### src/rtl/alu_addsub_serial.sv
// Multi-cycle add/subtract unit: one SLICE-bit carry-select slice per clock, LSB slice first.
// Slice carry is chained through a register; carry-out and signed overflow come from the top slice.
//
// state | meaning
// IDLE  | waiting for start
// RUN   | one slice per edge, idx selects the result slice being written
// DONE  | one-cycle result-valid pulse; a new start may be accepted here
module alu_addsub_serial #(
    parameter int WIDTH = 32,
    parameter int SLICE = 8
) (
    input  logic             clock,
    input  logic             resetn,
    input  logic             start,
    input  logic [WIDTH-1:0] data_operandA,
    input  logic [WIDTH-1:0] data_operandB,
    input  logic             sub,
    output logic             busy,
    output logic             done,
    output logic [WIDTH-1:0] data_result,
    output logic             cout,
    output logic             overflow
);

    localparam int N     = WIDTH / SLICE;
    localparam int IDX_W = (N > 1) ? $clog2(N) : 1;

    typedef enum logic [1:0] {
        IDLE = 2'd0,
        RUN  = 2'd1,
        DONE = 2'd2
    } state_t;

    state_t             state;
    logic [WIDTH-1:0]   op_a;
    logic [WIDTH-1:0]   op_b;
    logic               carry;
    logic [IDX_W-1:0]   idx;

    logic [SLICE-1:0]   sl_a;
    logic [SLICE-1:0]   sl_b;
    logic [SLICE:0]     sum_c0;
    logic [SLICE:0]     sum_c1;
    logic [SLICE:0]     sum_sel;
    logic [SLICE-1:0]   sl_s;
    logic               sl_cout;
    logic               sl_ovf;

    // Operands shift right each RUN cycle, so the active slice is always the low SLICE bits.
    assign sl_a    = op_a[SLICE-1:0];
    assign sl_b    = op_b[SLICE-1:0];
    assign sum_c0  = {1'b0, sl_a} + {1'b0, sl_b};
    assign sum_c1  = {1'b0, sl_a} + {1'b0, sl_b} + {{SLICE{1'b0}}, 1'b1};
    assign sum_sel = carry ? sum_c1 : sum_c0;
    assign sl_s    = sum_sel[SLICE-1:0];
    assign sl_cout = sum_sel[SLICE];
    assign sl_ovf  = (sl_a[SLICE-1] == sl_b[SLICE-1]) && (sl_s[SLICE-1] != sl_a[SLICE-1]);

    always_ff @(posedge clock or negedge resetn) begin
        if (!resetn) begin
            state       <= IDLE;
            op_a        <= '0;
            op_b        <= '0;
            carry       <= 1'b0;
            idx         <= '0;
            busy        <= 1'b0;
            done        <= 1'b0;
            data_result <= '0;
            cout        <= 1'b0;
            overflow    <= 1'b0;
        end else begin
            case (state)
                IDLE, DONE: begin
                    done <= 1'b0;
                    if (start) begin
                        op_a        <= data_operandA;
                        op_b        <= data_operandB ^ {WIDTH{sub}};
                        carry       <= sub;
                        idx         <= '0;
                        data_result <= '0;
                        cout        <= 1'b0;
                        overflow    <= 1'b0;
                        busy        <= 1'b1;
                        state       <= RUN;
                    end else begin
                        state <= IDLE;
                    end
                end
                RUN: begin
                    for (int i = 0; i < N; i++) begin
                        if (idx == IDX_W'(i)) data_result[i*SLICE +: SLICE] <= sl_s;
                    end
                    carry <= sl_cout;
                    idx   <= idx + 1'b1;
                    op_a  <= op_a >> SLICE;
                    op_b  <= op_b >> SLICE;
                    if (idx == IDX_W'(N-1)) begin
                        cout     <= sl_cout;
                        overflow <= sl_ovf;
                        busy     <= 1'b0;
                        done     <= 1'b1;
                        state    <= DONE;
                    end
                end
                default: begin
                    busy  <= 1'b0;
                    done  <= 1'b0;
                    state <= IDLE;
                end
            endcase
        end
    end

endmodule

### config.mk
export PLATFORM = ihp-sg13g2
export DESIGN_NAME = alu_addsub_serial
export DESIGN_NICKNAME = d
export VERILOG_FILES = /design/src/rtl/alu_addsub_serial.sv
export SDC_FILE = /design/constraint.sdc
export NUM_CORES = 1
export LEC_CHECK = 0
export ABC_AREA = 1
export BUFFER_PORTS_ARGS = -buffer_cell sg13g2_buf_2
export CELL_PAD_IN_SITES_DETAIL_PLACEMENT = 1
export CELL_PAD_IN_SITES_GLOBAL_PLACEMENT = 1
export CORE_MARGIN = 22
export CORE_UTILIZATION = 47
export DETAILED_ROUTE_END_ITERATION = 10
export PLACE_DENSITY = 0.91
export SYNTH_ARGS = -nofsm -noshare
export SYNTH_HDL_FRONTEND = slang
export SYNTH_SLANG_ARGS = --single-unit
### constraint.sdc
create_clock -name clock -period 2.5 [get_ports clock]
set_input_delay 0.25 -clock clock [delete_from_list [all_inputs] [get_ports clock]]
set_output_delay 0.25 -clock clock [all_outputs]
set_load 0.02 [all_outputs]
* Word-level counts from Yosys, hierarchy flattened *
Cells that the tools add are included.

operators by class
  bitwise logic cells = 1
  add/subtract/negate cells = 3
  mux-type cells = 28
  reductions and logical operators = 11
  equal/unequal tests = 12

operator list
  kind                   count
  $pmux W32 S2           3
  $mux W32               3
  $mux W8                4
  $xor A32 B32 Y32       1
  $reduce_and A3 Y1      4
  $ne A2 B2 Y1 const B   5
  $add A8 B8 Y9          1
  $add A9 B1 Y9 const B  1
  $mux W1                9
  $mux W9                1
  $pmux W1 S2            4
  $pmux W2 S2            2
  $eq A2 B2 Y1 const B   3
  $eq A2 B1 Y1 const B   2
  $logic_not A2 Y1       2
  $mux W2                2
  $reduce_and A2 Y1      2
  $add A2 B1 Y2 const B  1
  $reduce_bool A2 Y1     1
  $reduce_or A2 Y1       1
  $eq A1 B1 Y1           1
  $logic_and A1 B1 Y1    1
  $ne A1 B1 Y1           1

storage, ports and cells
  register bits = 105
  bits of input ports = 68
  output and inout bits = 36
  word-level logic and storage cells = 68

* Depth between registers and ports, before layout *
Gate-level depths: netlist (run 1).

  depth in word-level cells = 7
  depth in mapped cells = 18
  gate-level depth less buffers = 18

* Worst setup path after synthesis (run 1) *
No wires, ideal clock.

  kind = flip-flop to flip-flop
  start = register op_a[2]
  end = register cout
  data required time = 2.373 ns
  buffers on the path = 0
  period minus slack after synthesis = 1.345 ns
  arrival time = 1.219 ns
  cell stages (with the launch flop) = 15
  setup time = 0.127 ns
  slack = 1.155 ns
  path through = dfrbpq_1 xor2_1 nand3_1 nand2_2 nand2_1 nand2_2 xor2_1 nand2_2 nor2_2 nand2_2 inv_1 nand2_2 nand2b_1 nand2_2 o21ai_1

on the way
  word-level cells in the longest chain between the ends = 5

ends and longest elaborated chain
  item                    RTL line  source
  from (decl)             35        logic [WIDTH-1:0] op_a;
  from (signal assigned)  76        op_a <= data_operandA;
  from (signal assigned)  95        op_a <= op_a >> SLICE;
  $add A8 B8 Y9 *         52, 53
  $add A9 B1 Y9           53        assign sum_c1 = {1'b0, sl_a} + {1'b0, sl_b} + {{SLICE{1'b0}}, 1'b1};
  $mux W9 *               54        assign sum_sel = carry ? sum_c1 : sum_c0;
  $mux W1 *               97        if (idx == IDX_W'(N-1)) begin
  $pmux W1 S2 *           72        case (state)
  to (signal assigned)    98        cout <= sl_cout;
  to (decl)               21        output logic cout,

Mark *: on every way between the ends. The rest lies on a longest branch, timed or not. The select of a mux whose other input is x is not followed.
A chain may end at the register's enable or synchronous reset.

* Worst setup path after layout (run 1) *
  start = register op_b[2]
  end = register data_result[7]

on the way
  word-level cells in the longest chain between the ends = 5

ends and longest elaborated chain
  item                             RTL line  source
  from (decl)                      36        logic [WIDTH-1:0] op_b;
  from (signal assigned)           77        op_b <= data_operandB ^ {WIDTH{sub}};
  from (signal assigned)           96        op_b <= op_b >> SLICE;
  $add A8 B8 Y9 *                  52, 53
  $add A9 B1 Y9                    53
  $mux W9 *                        54
  $mux W8 *                        91        if (idx == IDX_W'(i)) data_result[i*SLICE +: SLICE] <= sl_s;
  $pmux W32 S2 *                   72
  to (signal, indexed assignment)  91
  to (decl)                        20        output logic [WIDTH-1:0] data_result,

Marks and branches as above.

==> results of run 1 <==
## metrics by stage
stage | power (mW) | instances | area [µm²] | worst slack [ps] | util [%]
floorplan | 4.92 | 505 | 8800 | 1150 | -
global placement | 5.41 | 635 | 9830 | 946 | 53.0
detailed placement | 5.57 | 635 | 9830 | 809 | 53.0
CTS | 6.53 | 660 | 10300 | 826 | 55.4
global route | 6.87 | 660 | 10300 | 678 | 55.4
finish | 6.52 | 660 | 10300 | 811 | 55.4
## worst min-delay path, cell delays in order
cell     delay, ps
buf_2           60
inv_1           30
o21ai_1         60
## sequential cells by signal, summed over array words and instances, names as in the netlist
signal and flops:
data_result 32, op_a 32, op_b 32, idx 2, state 2, busy 1, carry 1, cout 1
overflow 1
## final cells by class
class	instances	area share [%]
Inverter	48	2.56
Sequential cell	104	49.6
Clock buffer	17	3.82
Multi-Input combinational cell	324	30.5
Timing Repair Buffer	159	13.1
Clock inverter	8	0.424
## final timing paths
check                      cells past startpoint  slack [ps]              start        endpoint
max                                           12         810            op_b[2]  data_result[7]
min                                            3          80  data_operandA[31]        op_a[31]
max reg2reg                                   12         810            op_b[2]  data_result[7]
min reg2reg                                    2         290               cout            cout
max in group asynchronous                      4        1530             resetn        op_b[14]
min in group asynchronous                      1         160             resetn  data_result[1]
## placed cells by master, fill, tap and decap left out, types with 5 or more instances in the layout
master    Yosys  routed
o21ai_1     105     105
dfrbpq_1    104     104
buf_2         1     104
nand2_1      78      78
inv_1        47      55
buf_1        22      55
a22oi_1      48      48
xnor2_1      34      34
buf_8         6      16
nor2_1       13      13
nand2_2      11      11
nand3_1       8       8
xor2_1        6       6
a21oi_1       5       5
nand2b_1      5       5
## cell families (layout without fill, tap and decap cells)
logic type | count (synthesis) | after routing | synth area share, %
flip-flops | 104 | 104 | 57.9
AND/OR/NAND/NOR | 122 | 122 | 11.1
AO/OA/AOI/OAI | 162 | 162 | 17.9
buffers and inverters | 77 | 232 | 6.52
XOR/XNOR | 40 | 40 | 6.60
## routing by layer
layer	track usage [%]	wire length (µm)
Metal2	23.7	11700
Metal3	12.6	8840
Metal4	0.164	622
Metal5	0	0
## report_power, final
group	total [mW]	internal, mW	switching (mW)
registers	3.54	3.25	0.294
logic	2.07	0.695	1.38
clock network	0.900	0.493	0.406
## cell usage after synthesis, types with 2 or more instances
cell,instances
o21ai_1,105
nand2b_1,5
nand3_1,8
a21o_1,2
dfrbpq_1,104
nor2_2,3
xnor2_1,34
buf_8,6
inv_1,47
nand2_2,11
buf_1,22
nor2_1,13
a21oi_1,5
a21oi_2,2
xor2_1,6
nand2_1,78
a22oi_1,48
==> out/qor.yml, run 1 <==
dp_hpwl_um: 16300
worst_pin_slew_ps: 372
grt_overflow: 0
synth_area_leaders: "dfrbpq_1 58%, o21ai_1 11%, nand2_1 6.4%, a22oi_1 5.9%, xnor2_1 5.6%"
diodes: 0
nets: 722
fanout_violations: 1
cts-resized-gates: 0
power_leakage_nw: 505
critPathKind: "reg -> reg"
cp_slowest_cell: "dfrbpq_1"
ys_types: 23
row_count: 36
drc: 0
setup_violations: 0
grt_pass1_wl_um: 32300
synthCells: 505
cts_buffers: 17
port_buffers: 103
worstPathArrival_ps: 1890
power_density_nw_per_um2: 635
peakVddDrop_uv: 6050
cts_max_path_buffers: 2
critPathMaxStageDelay_ps: 220
holdBufCountCts: 0
clk_pin_slew_ps: 40
start_kind: "flip-flop"
core_um2: 18600
multi_input_area_um2: 3130
synth_seq_area_share_pct: 57.9
failed_checks: "max-fanout violations"
status: "finished, violations left"
max_freq_mhz: 592
fillers: 1265
cts_tree: "built"
min_period_ps: 1690
cts_sinks: 104
hold_path.class: "in -> reg"
path_common_cell: "nand2_2"
dr.pass1.iters: 4
grt_max_degree: 17
num_vias: 4226
avgViaCountPerCell: 6.40
start_util_pct: 47.4
hold_viol_final: 0
cp-end-kind: "flip-flop"
yosys_register_bits: 104
die_x_um: 181
area_growth_pct: 16.7
regArea_um2: 5090
syn_avg_cell_area_um2: 17.4
drv_cap: 0
synth_ff_type: "dfrbpq_1"
max-slew-margin-rel_pct: 85.1
drive_above_1_share_pct: 21.2
wl_per_cell_um: 32.0
io_pins: 104
finalMaxSlewViolations: 0
insertion_delay_ps: 340
path_cells: "xor2_1 -> nand3_1 -> nand2_2 -> nand2_1 -> nand2_2 -> xor2_1 -> nand2_2 -> nor2_2 -> nand2_2 -> nand2_2 -> nand3_1 -> o21ai_1"
die_y_um: 181
groute.usage.overall_pct: 8.76
postCtsSetupBuffers: 0
fin_worst_skew_ps: 5.92
gp_congestion: 0.552
rsz0062_at_grt: "no"
clock-root-buffer: "buf_4"
taps: 0
whs_ps: 83.2
worst-path-max-fanout: 4
yosys_warnings: 1
yosys.area.top_type_share_pct: 57.9
worstPathRequired_ps: 2700
die_area_um2: 32700
drt_iter0_drc: 332
antenna_left: 0
cpLargestDelayFamily: "simple AND/OR/NAND/NOR gates"
cp_num_buf_inv: 0
grt_pass1_vias: 4381
synth_top_cell_by_area: "dfrbpq_1"
syn_area_um2: 8800
htree_levels: 4
period_share_pct: 67.5
syn_nets: 573
antenna_found_initial: 0
tns_ps: 0
finalWirelength_um: 21100
No activity file was read; power rests on OpenSTA's default activity.
==> run 2, diff against run 1 <==
Settings changed: ABC_AREA 1 to 0, CORE_UTILIZATION 47 to 40, PLACE_DENSITY 0.91 to 0.82.
Clock period 2.5 ns to 1.5 ns, I/O delays scaled along.
==> run 2 against run 1 <==
  * The flow finishes with violations (max-fanout violations, negative setup slack)
  * Flip-flop and latch count stayed put
  * Critical path depth is 2 lower
  * Sequential share of layout area is 3.7 points lower
  * Combinational power is 90% higher
  * Total power is 89% higher
  * Largest power group unchanged
==> out/qor.yml, run 2 <==
yosys_warnings: 1  # unchanged
cts_tree: "built"
pwr-share-clk_pct: 20.2  # +6.4 points
placed_area_um2: 10200  # +3.5%
htree_levels: 4  # unchanged
layout_common_cells: "117 x buf_2, 115 x nand2_1, 101 x dfrbpq_1"
cp_slowest_cell: "dfrbpq_2"
whs_ps: 45.7  # -37.5 ps
yosysMostFrequentCell: "nand2_1"
syn_nets: 560  # -2.3%
failed_checks: "max-fanout violations, negative setup slack"
fanout_violations: 1  # unchanged
fillers: 1457  # +15%
critPathMaxStageDelay_ps: 190  # -30 ps
synth_seq_area_share_pct: 56.9  # -1.0 points
synth_area_leaders: "dfrbpq_1 57%, nand2_1 9.3%, a22oi_1 7.7%, xor2_1 6.3%, mux2_1 5.9%"
avgViaCountPerCell: 5.88  # -8.2%
power_frac_seq_pct: 47.8  # -6.6 points
groute.usage.overall_pct: 6.98  # -1.8 points
cp-end-kind: "flip-flop"
rsz0062_at_grt: "yes"
synth_top_cell_by_area: "dfrbpq_1"
max_freq_mhz: 627  # +6.0%
yosys-top-cells-count: "115 x nand2_1, 104 x dfrbpq_1, 64 x a22oi_1"
top_regs: "data_result x32, op_a x32, op_b x32"
drive_above_1_share_pct: 20.7  # -0.50 points
peakVddDrop_uv: 17900  # +200%
switching_share_pct: 28.2  # -3.7 points
cts_sinks: 104  # unchanged
synthCells: 492  # -2.6%
dr.pass1.iters: 4  # unchanged
power_leakage_nw: 689  # +36%
area_growth_pct: 23.9
syn_area_um2: 8960  # +1.8%
gp_congestion: 0.535  # -3.2%
cts_buffers: 17  # unchanged
diodes: 0  # unchanged
clk_pin_slew_ps: 30  # about the same
die_area_um2: 37500  # +15%
worst-path-max-fanout: 2  # -2
power_density_nw_per_um2: 1110  # +75%
grt_pass1_wl_um: 29500  # -8.6%
drv_cap: 0  # unchanged
yosys.area.top_type_share_pct: 56.9  # -1.0 points
cts_max_path_buffers: 2  # unchanged
start_util_pct: 40.7  # -6.7 points
setup_slack_ps: -93.7  # -905 ps
synth_ff_type: "dfrbpq_1"
combPwrFrac_pct: 31.9  # about the same
dp_hpwl_um: 15300  # -6.2%
ys_types: 23  # unchanged
finalMaxSlewViolations: 0  # unchanged
finalWirelength_um: 19400  # -8.2%
clock-root-buffer: "buf_8"
pre_cts_ws_ps: -96.7  # -906 ps
port_buffers: 103  # unchanged
tns_ps: -437  # -437 ps
num_vias: 3974  # -6.0%
nets: 731  # +1.2%
die_x_um: 194  # +7.1%
p_int_mw: 8.86  # +100%
fin_worst_skew_ps: 7.98  # +2.07 ps
syn_avg_cell_area_um2: 18.2  # +4.5%
worstPathRequired_ps: 1670  # -1030 ps
holdBufCountCts: 0  # unchanged
row_count: 39  # +8.3%
min_period_ps: 1590  # -95.0 ps
die_y_um: 194  # +7.1%
worst_pin_slew_ps: 505  # +132 ps
postLayoutCellArea_um2: 11100  # +8.1%
hold_path.class: "in -> reg"
grt_overflow: 0  # unchanged
final_common_cell: "buf_2"
setup_violations: 10  # +10
grt_max_degree: 17  # unchanged
critPathKind: "reg -> reg"
status: "finished, violations left"
regArea_um2: 5100  # +0.11%
antenna_found_initial: 0  # unchanged
core_um2: 22000  # +19%
period_share_pct: 106  # +39 points
yosys_register_bits: 104  # unchanged
insertion_delay_ps: 300  # -40 ps
multi_input_area_um2: 3440  # +9.8%
drc: 0  # unchanged
drt_iter0_drc: 122  # -63%
p_sw_mw: 3.47  # +67%
stdcell_count: 676  # +2.4%
start_kind: "flip-flop"
antenna_left: 0  # unchanged
grt_pass1_vias: 4402  # +0.48%
path_cells: "xor2_1 -> mux2_1 -> mux2_1 -> a221oi_1 -> buf_2 -> o21ai_1 -> o21ai_1 -> buf_2 -> mux2_1 -> o21ai_1"
taps: 0  # unchanged
worstPathArrival_ps: 1760  # -130 ps
hold_viol_final: 0  # unchanged
wl_per_cell_um: 28.7  # -10%
io_pins: 104  # unchanged
max-slew-margin-rel_pct: 79.9  # -5.3 points
dp.cells: 638  # +0.47%
[run 2: cell count changes after synthesis, moves of 16 or more]
cell	change
a22oi_1	+16
xnor2_1	-27
xor2_1	+33
mux2_1	+29
inv_1	-26
nand2_1	+37
o21ai_1	-86
[run 2: power by group through the flow]
| stage | logic, mW | clock network, mW | registers (mW) |
|---|---|---|---|
| final | 3.94 | 2.50 | 5.90 |
| after global routing | 4.37 | 2.63 | 6.00 |
| after CTS | 3.91 | 2.54 | 5.91 |
| after detailed placement | 3.79 | 0 | 5.94 |
| after global placement | 3.64 | 0 | 5.89 |
| after floorplan | 2.45 | 0 | 5.98 |
[run 2: layer usage]
| metal | track usage [%] | part of all wire, % | routed length (µm) |
|---|---|---|---|
| Metal2 | 17.2 | 52 | 10200 |
| Metal3 | 11.3 | 46 | 8920 |
| Metal4 | 0 | 1.6 | 308 |
| Metal5 | 0 | 0 | 0 |
[run 2: stage by stage]
step / total power [mW] / util, %
2_1_floorplan: 8.43 / -
3_3_place_gp: 9.53 / 46.3
3_5_place_dp: 9.73 / 46.3
4_1_cts: 12.4 / 50.3
5_1_grt: 13.0 / 50.5
6_report: 12.3 / 50.5
[run 2: final timing paths]
check,end,from,depth (start not counted),slack (ps)
worst max register to register,overflow,op_b[3],10,-90
worst max-delay path,overflow,op_b[3],10,-90
max in group asynchronous,op_a[13],resetn,3,900
min in group asynchronous,op_b[26],resetn,1,110
worst min register to register,op_a[18],op_a[18],2,290
worst min-delay path,op_a[21],data_operandA[21],3,50
[run 2: cell families (layout without fill, tap and decap cells)]
logic type / after synthesis / in the layout / share of synthesized area (%)
AO/OA/AOI/OAI: 94 / 94 / 11.2
XOR/XNOR: 46 / 46 / 7.45
buffers and inverters: 59 / 243 / 4.88
flip-flops: 104 / 104 / 56.9
multiplexers: 29 / 29 / 5.87
AND/OR/NAND/NOR: 160 / 160 / 13.7
[run 2: final cells by class]
cell class	count	share of cell area [%]
clock buffer	24	7.21
clock inverter	8	0.392
inverter	21	1.03
multi-input combinational	329	31.0
sequential	104	45.9
timing repair buffer	190	14.5
[run 2: repair_timing]
action	in CTS	in global routing
resized for setup	2	7
pin swaps	9	6
endpoints found under the setup margin	7	15
hold endpoints to repair	0	0
setup buffers	5	1
[run 2: critical path: cells and delay by family, from the launching register on]
kind	cells	cell delay, ps
compound gates	4	390
buf+inv	2	250
mux	3	480
flops	1	190
xor+xnor	1	170
==> run 3, diff against run 2 <==
Settings changed: BUFFER_PORTS_ARGS -buffer_cell sg13g2_buf_2 to -buffer_cell sg13g2_buf_4.
==> run 3 against run 2 <==
  * Final cell count is 0.44% lower
  * Clock-buffer cell count did not move
  * Hold slack got worse by 2.4 ps
  * First-iteration DRC count is 4.9% higher
  * Die area unchanged
  * Clock power barely moved
  * The run still ends with max-fanout violations, negative setup slack unresolved
  * Utilization grew 2.4 points
  * Largest power group unchanged
==> out/qor.yml, run 3 (synthesis gave the netlist of run 2 again) <==
status: "finished, violations left"
failed_checks: "max-fanout violations, negative setup slack"
worstPathRequired_ps: 1670  # about the same
worst_pin_slew_ps: 346  # -159 ps
antenna_found_initial: 0  # unchanged
die_area_um2: 37500  # unchanged
ff2ff_setup_slack_ps: -120  # -20 ps
die_x_um: 194  # unchanged
start_util_pct: 40.7  # unchanged
setup_slack_ps: -115  # -21.3 ps
wl_per_cell_um: 29.3  # +2.2%
top_regs: "data_result x32, op_a x32, op_b x32"
path_cells: "xor2_1 -> mux2_1 -> mux2_1 -> a221oi_1 -> buf_2 -> o21ai_1 -> o21ai_1 -> buf_1 -> mux2_1 -> o21ai_1"
fillers: 1429  # -1.9%
pwr-share-clk_pct: 19.9  # -0.3 points
clock-root-buffer: "buf_8"
hold_end: "busy"
row_count: 39  # unchanged
final_common_cell: "nand2_1"
use_metal4_pct: 0.158  # +0.16 points
wl_metal3_um: 8900  # -0.25%
grt_max_degree: 17  # unchanged
combPwrFrac_pct: 32.8  # +0.9 points
peakVddDrop_uv: 9980  # -44%
num_vias: 4010  # +0.91%
hold_path.class: "in -> reg"
max_freq_mhz: 619  # -1.3%
hold_path_startpoint: "start"
io_pins: 104  # unchanged
stdcell_count: 673  # -0.44%
grt_pass1_wl_um: 30600  # +3.8%
placed_area_um2: 10700  # +5.1%
dr_wl_metal4_um: 210  # -32%
max-slew-margin-rel_pct: 86.2  # +6.3 points
antenna_left: 0  # unchanged
nets: 728  # -0.41%
port_buffers: 103  # unchanged
grt_overflow: 0  # unchanged
clk_pin_slew_ps: 30  # about the same
cp_slowest_cell: "dfrbpq_2"
use_metal3_pct: 11.6  # +0.32 points
power_density_nw_per_um2: 1080  # -3.0%
drt_iter0_drc: 128  # +4.9%
pre_cts_ws_ps: -111  # -14.0 ps
hold_viol_final: 0  # unchanged
multi_input_area_um2: 3450  # +0.21%
fanout_violations: 1  # unchanged
grt_pass1_vias: 4399  # -0.068%
avgViaCountPerCell: 5.96  # +1.4%
wl_metal2_um: 10600  # +4.6%
switching_share_pct: 28.1  # -0.063 points
dr.pass1.iters: 4  # unchanged
regArea_um2: 5100  # about the same
drc: 0  # unchanged
fin_worst_skew_ps: 11.8  # +3.81 ps
cts_max_path_buffers: 2  # unchanged
metal2_usage_pct: 18.2  # +0.92 points
worstPathArrival_ps: 1790  # +30 ps
tns_ps: -498  # -61.1 ps
power_frac_seq_pct: 47.3  # -0.5 points
cpLargestDelayFamily: "multiplexers"
core_um2: 22000  # unchanged
cts_buffers: 17  # unchanged
cp_num_buf_inv: 2  # unchanged
critPathMaxStageDelay_ps: 190  # about the same
r2r_start: "op_b[3]"
postLayoutCellArea_um2: 11600  # +4.8%
whs_path_depth: 3  # unchanged
critPathKind: "reg -> reg"
cts_tree: "built"
p_int_mw: 9.02  # +1.7%
cp-end-kind: "flip-flop"
diodes: 0  # unchanged
finalMaxSlewViolations: 0  # unchanged
timing.rr.end: "overflow"
finalWirelength_um: 19700  # +1.8%
period_share_pct: 108  # +1.4 points
gp_congestion: 0.535  # about the same
power_leakage_nw: 670  # -2.8%
htree_levels: 4  # unchanged
groute.usage.overall_pct: 7.30  # +0.33 points
rsz0062_at_grt: "yes"
layout_common_cells: "114 x nand2_1, 103 x buf_4, 100 x dfrbpq_1"
p_sw_mw: 3.52  # +1.4%
min_period_ps: 1620  # +21.3 ps
top_usage_layer: "Metal2"
drive_above_1_share_pct: 20.2  # -0.50 points
worst-path-max-fanout: 3  # +1
taps: 0  # unchanged
rr_worst_depth: 10  # unchanged
setup_violations: 12  # +2
die_y_um: 194  # unchanged
cts_sinks: 104  # unchanged
insertion_delay_ps: 300  # about the same
dp_hpwl_um: 15400  # +0.69%
area_growth_pct: 29.9
whs_ps: 43.3  # -2.38 ps
drv_cap: 0  # unchanged
dp.cells: 634  # -0.63%
start_kind: "flip-flop"
[run 3: worst max path at each step]
stage,slack (ps),startpoint,endpoint,cells past startpoint
floorplan,-7,op_b[3],overflow,8
global placement,-4,op_b[3],data_result[31],8
detailed placement,-110,op_a[0],data_result[23],8
CTS,-50,op_a[3],data_result[23],9
global route,-190,op_b[3],overflow,10
finish,-120,op_b[3],overflow,10
[run 3: through the flow]
stage | power, mW | util (%)
floorplan | 8.43 | -
finish | 12.5 | 52.9
global route | 13.2 | 52.9
CTS | 12.6 | 52.7
global placement | 9.67 | 48.6
detailed placement | 9.90 | 48.6
[run 3: power by group through the flow]
stage / Clock (mW) / Sequential, mW / Combinational [mW]
CTS: 2.54 / 5.93 / 4.09
global route: 2.63 / 6.03 / 4.54
detailed placement: 0 / 5.96 / 3.94
finish: 2.49 / 5.93 / 4.12
global placement: 0 / 5.91 / 3.76
floorplan: 0 / 5.98 / 2.45
[run 3: worst register-to-register path, delay by kind of cell (launching register included)]
kind            cells  stage delay [ps]
flops               1              190
buf+inv             2              260
mux                 3              480
xor+xnor            1              150
compound gates      4              420
[run 3: area by class of cell]
class	instances	area share, %
Sequential cell	104	43.8
Multi-Input combinational cell	329	29.6
Timing Repair Buffer	187	18.3
Clock buffer	24	6.87
Inverter	21	0.982
Clock inverter	8	0.374
[run 3: layer usage]
metal   vias to the layer above  share of wire (%)
Metal1                     2098                  -
Metal2                     1887                 54
Metal3                       25                 45
Metal4                        0                1.1
Metal5                        -                  0
[run 3: timing repair]
item,4_1_cts,5_1_grt
hold buffers,0,0
pin swaps,13,9
resized for setup,3,8
setup buffers,6,3
setup endpoints to repair,8,19
